$ cat src/rtl/alu_pkg.sv
// Shared ALU definitions: function codes, status flag bit positions and the
// result+flags entry type used by the capture FIFO and the TRISC status logic.
package alu_pkg;

    localparam logic [1:0] OP_ADD = 2'b00;
    localparam logic [1:0] OP_SUB = 2'b01;
    localparam logic [1:0] OP_AND = 2'b10;
    localparam logic [1:0] OP_XOR = 2'b11;

    localparam int FLAG_N = 3;
    localparam int FLAG_Z = 2;
    localparam int FLAG_C = 1;
    localparam int FLAG_V = 0;

    localparam int ALU_DW = 4;

    typedef struct packed {
        logic [ALU_DW-1:0] r;
        logic [3:0]        flags;
    } alu_entry_t;

    function automatic logic is_logic_op(input logic [1:0] op);
        return (op == OP_AND) || (op == OP_XOR);
    endfunction

endpackage

$ cat src/rtl/alu_flag_gen.sv
// Combinational N/Z/C/V derivation from an ALU result and the op that made it.
module alu_flag_gen
    import alu_pkg::*;
#(
    parameter int DW = 4
) (
    input  logic [DW-1:0] r,
    input  logic          cout,
    input  logic          ovr,
    input  logic [1:0]    op,
    output logic [3:0]    flags
);

    // Logic ops have no meaningful carry or overflow, so those bits are forced low.
    always_comb begin
        flags         = '0;
        flags[FLAG_N] = r[DW-1];
        flags[FLAG_Z] = (r == '0);
        flags[FLAG_C] = is_logic_op(op) ? 1'b0 : cout;
        flags[FLAG_V] = is_logic_op(op) ? 1'b0 : ovr;
    end

endmodule

$ cat src/rtl/alu_result_fifo.sv
// Capture FIFO for ALU results with status flags, valid/ready on both sides.
// Define ALU_RESULT_FIFO_BYPASS_EN for a zero-latency path when the FIFO is empty.
module alu_result_fifo
    import alu_pkg::*;
#(
    parameter int DEPTH = 4,
    parameter int DW    = 4
) (
    input  logic                     clk,
    input  logic                     rst_n,
    input  logic                     clr,
    input  logic                     in_valid,
    output logic                     in_ready,
    input  logic [DW-1:0]            in_r,
    input  logic                     in_cout,
    input  logic                     in_ovr,
    input  logic [1:0]               in_op,
    output logic                     out_valid,
    input  logic                     out_ready,
    output logic [DW-1:0]            out_r,
    output logic [3:0]               out_flags,
    output logic [$clog2(DEPTH):0]   count,
    output logic                     err_push_full
);

    localparam int PW = $clog2(DEPTH);
    localparam int CW = PW + 1;

    logic [DW-1:0] r_mem [DEPTH];
    logic [3:0]    f_mem [DEPTH];
    logic [PW-1:0] wr_ptr;
    logic [PW-1:0] rd_ptr;
    logic [3:0]    in_flags;
    logic          empty;
    logic          bypass;
    logic          push;
    logic          pop;

    alu_flag_gen #(.DW(DW)) u_flag_gen (
        .r     (in_r),
        .cout  (in_cout),
        .ovr   (in_ovr),
        .op    (in_op),
        .flags (in_flags)
    );

    assign empty    = (count == '0);
    assign in_ready = (count != CW'(DEPTH));

`ifdef ALU_RESULT_FIFO_BYPASS_EN
    assign bypass = empty && in_valid && out_ready;
`else
    assign bypass = 1'b0;
`endif

    assign push = in_valid && in_ready && !bypass;
    assign pop  = !empty && out_ready;

    // Outputs read as zero while empty so nothing stale leaks to the consumer.
    always_comb begin
        out_valid = 1'b0;
        out_r     = '0;
        out_flags = '0;
        if (!empty) begin
            out_valid = 1'b1;
            out_r     = r_mem[rd_ptr];
            out_flags = f_mem[rd_ptr];
        end else if (bypass) begin
            out_valid = 1'b1;
            out_r     = in_r;
            out_flags = in_flags;
        end
    end

    always_ff @(posedge clk) begin
        if (push && !clr) begin
            r_mem[wr_ptr] <= in_r;
            f_mem[wr_ptr] <= in_flags;
        end
    end

    always_ff @(posedge clk or negedge rst_n) begin
        if (!rst_n) begin
            wr_ptr        <= '0;
            rd_ptr        <= '0;
            count         <= '0;
            err_push_full <= 1'b0;
        end else if (clr) begin
            wr_ptr        <= '0;
            rd_ptr        <= '0;
            count         <= '0;
            err_push_full <= 1'b0;
        end else begin
            if (push) wr_ptr <= wr_ptr + PW'(1);
            if (pop)  rd_ptr <= rd_ptr + PW'(1);
            count <= count + CW'(push) - CW'(pop);
            if (in_valid && !in_ready) err_push_full <= 1'b1;
        end
    end

endmodule

$ cat config.mk
export PLATFORM = asap7
export DESIGN_NAME = alu_result_fifo
export DESIGN_NICKNAME = d
export VERILOG_FILES = /design/src/rtl/alu_pkg.sv /design/src/rtl/alu_flag_gen.sv /design/src/rtl/alu_result_fifo.sv
export SDC_FILE = /design/constraint.sdc
export NUM_CORES = 1
export LEC_CHECK = 0
export CORE_MARGIN = 1.2
export CORE_UTILIZATION = 30
export CORNER = WC
export DETAILED_ROUTE_END_ITERATION = 10
export DONT_BUFFER_PORTS = 1
export GPL_TIMING_DRIVEN = 0
export PLACE_DENSITY = 0.53
export SKIP_CTS_REPAIR_TIMING = 1
export SLEW_MARGIN = 40
export SYNTH_ARGS = -nofsm -noshare
export SYNTH_HDL_FRONTEND = slang
export SYNTH_SLANG_ARGS = --single-unit
$ cat constraint.sdc
# times in ps, capacitances in fF
create_clock -name clk -period 785 [get_ports clk]
set_input_delay 78.5 -clock clk [delete_from_list [all_inputs] [get_ports clk]]
set_output_delay 78.5 -clock clk [all_outputs]
set_load 10 [all_outputs]
==> results.py <==
metrics = {
    "final_layout": {
        "area_growth_pct": 12.7,
        "multi_input_area_um2": 14.0,
        "drive_gt1_frac": 0.339,
        "n_antenna_cell": 0,
        "ff_latch_area_um2": 11.2,
        "fillers": 463,
        "final_area_um2": 31.6,
        "fin_util": 0.348,
        "nNetsFinal": 249,
        "layout.cells.non_filler": 306,
    },
    "worst_setup_path": {
        "r2r_start": "count[1]",
        "startpoint": "count[1]",
        "cp-end-kind": "primary output",
        "crit_path_max_fanout": 10,
        "required_ps": 707,
        "r2r_cells": 7,
        "reg2reg_slack_ps": 220,
        "arrival_ps": 519,
        "critPathCapture": "out_r[3]",
        "cp-start-kind": "flop",
        "crit_type": "reg -> out",
        "rr_endpoint": "count[2]",
    },
    "sta": {
        "finalSetupViolCount": 0,
        "holdWs_ps": 11.2,
        "period_needed_ps": 598,
        "rsz0062_at_grt": "no",
        "finalCritPeriodShare": 0.761,
        "max_clock_freq_mhz": 1670,
        "finalSetupTns_ps": 0,
        "slew_viol_final": 0,
        "worstMarginPinSlew_ps": 180,
        "slew_headroom": 0.438,
        "setup_ws_ps": 187,
        "fin_skew_ps": 7.18,
        "hold_violations": 0,
    },
    "grt": {
        "grt_pass1_vias": 1687,
        "grt.total_usage": 0.0478,
        "grt_remaining_overflow": 0,
        "grt_max_degree": 12,
        "grt_pass1_wl_um": 872,
    },
    "placement": {
        "gp_congestion": 0.525,
        "port_buffers": 0,
        "dpl_cell_area_um2": 30.4,
        "dp.cells": 291,
        "hpwl_um": 406,
        "place_ws_ps": 218,
    },
    "power_and_ir_drop": {
        "p_int_uw": 123,
        "p_sw_frac": 0.431,
        "pwr_density_cell_mw_per_mm2": 6870,
        "p_total_uw": 217,
        "p_leak_nw": 339,
        "share_comb_of_total_power": 0.510,
        "vdd_drop_max_mv": 1.65,
        "clockPowerShare": 0.115,
        "seq_power_share": 0.375,
        "switchingPower_uw": 93.6,
    },
    "route": {
        "vias": 1916,
        "wl_per_cell_um": 1.87,
        "drt-initial-drc-count": 28,
        "drt_wl_total_um": 573,
        "drcViolationCount": 0,
        "drt_pass1_iterations": 2,
        "vias_per_cell": 6.26,
        "drtAntennaViolNets": 0,
    },
    "run": {
        "cap_violations": 0,
    },
    "floorplanning": {
        "io_pins": 27,
        "rows": 35,
        "start_util": 0.309,
        "die_h_um": 12.1,
        "floorplan.die_area_um2": 146,
        "core_um2": 90.8,
        "die_x_um": 12.1,
    },
    "clocking": {
        "clockBufferDepth": 2,
        "htreeDepth": 2,
        "clk_pin_slew_ps": 51,
        "cts_tree": "built",
        "clock_sink_count": 36,
        "clockRootBuffer": "BUFx2",
        "cts_buffers": 5,
        "clk_latency_ps": 77,
    },
    "logic_synthesis": {
        "yosys_warnings": 1,
        "synth-async-reset-ratio": 0.222,
        "yosysSeqAreaShare": 0.399,
        "synth_cell_types": 32,
        "synthTopCellsByCount": "DFFHQNx1, INVx1, NAND2x1",
        "synth_top_area_cell": "DFFHQNx1",
        "synthCells": 214,
        "netlist_area_um2": 28.1,
        "syn_area_per_cell_um2": 0.131,
        "yosys-top-cells-area": "DFFHQNx1, DFFASRHQNx1, OA211x2, NAND2x1, AND3x1",
        "ys.flop_type": "DFFHQNx1",
        "ys_ff_latch": 36,
        "yosys.area.top_type_share": 0.291,
    },
    "run_status": {
        "status": "completed",
    },
    "hold_path": {
        "hold_path_class": "in -> async",
    },
}
-- critical path, cell delays in order, from the launching register on --
cell         delay (ps)
DFFASRHQNx1         158
NAND3x2             106
OA21x2               93
BUFx2                78
-- cells in the final DEF, fill, tap and decap left out, drive strengths merged, types with 2 or more instances in the layout --
cell       netlist  routed
NOR2             5       5
INV             30      31
OR3              5       5
DFFASRHQN        8       8
XNOR2            3       3
AND2             6       6
AO21            18      18
BUF             12      26
AOI21            9       9
NAND2           27      27
OA21            15      15
AND3            20      20
OA211           18      18
DFFHQN          28      28
AND4             2       2
TIEHI            1       8
-- worst min-delay path by stage --
stage,depth (start not counted),start,slack [ps],end
floorplan,0,rst_n,50,count[0]
global placement,0,rst_n,51,err_push_full
detailed placement,0,rst_n,51,err_push_full
CTS,0,rst_n,-47,err_push_full
global route,2,in_cout,4,f_mem[1][1]
finish,2,rst_n,11,err_push_full
-- state kept, by name, indices dropped and copies added (netlist names) --
| signal | cells |
|---|---|
| err_push_full | 1 |
| count | 3 |
| wr_ptr | 2 |
| r_mem | 16 |
| f_mem | 12 |
| rd_ptr | 2 |
-- kinds of logic after synthesis --
group	after synthesis	share of synthesized area
fa+ha+maj	1	0.00727
compound gates	61	0.232
buf+inv	42	0.0997
xor+xnor	4	0.0234
flops	36	0.399
other cells	1	0.00156
simple gates	69	0.237
-- per-layer routing --
layer,GRT usage,routed length (um),vias up
M3,0.0823,250,94
M6,0,0,0
M1,-,-,741
M5,0.0150,15,0
M2,0.118,256,1065
M4,0.0204,50,16
M7,0,0,-
-- power groups by stage --
stage / Combinational, mW / Sequential (mW) / Clock (mW)
6_report: 0.111 / 0.0815 / 0.0250
5_1_grt: 0.116 / 0.0828 / 0.0272
4_1_cts: 0.111 / 0.0817 / 0.0256
3_5_place_dp: 0.111 / 0.0837 / 0
3_3_place_gp: 0.111 / 0.0835 / 0
2_1_floorplan: 0.103 / 0.0822 / 0
-- cell type report --
class,instances,area share
clock inverter,1,0.00230
sequential,36,0.354
timing repair buffer,7,0.0161
inverter,30,0.0429
clock buffer,7,0.0203
multi-input combinational,135,0.443
tap,70,0.0645
tie,8,0.0111
buffer,12,0.0456
Power figures use the tool's default switching activity.
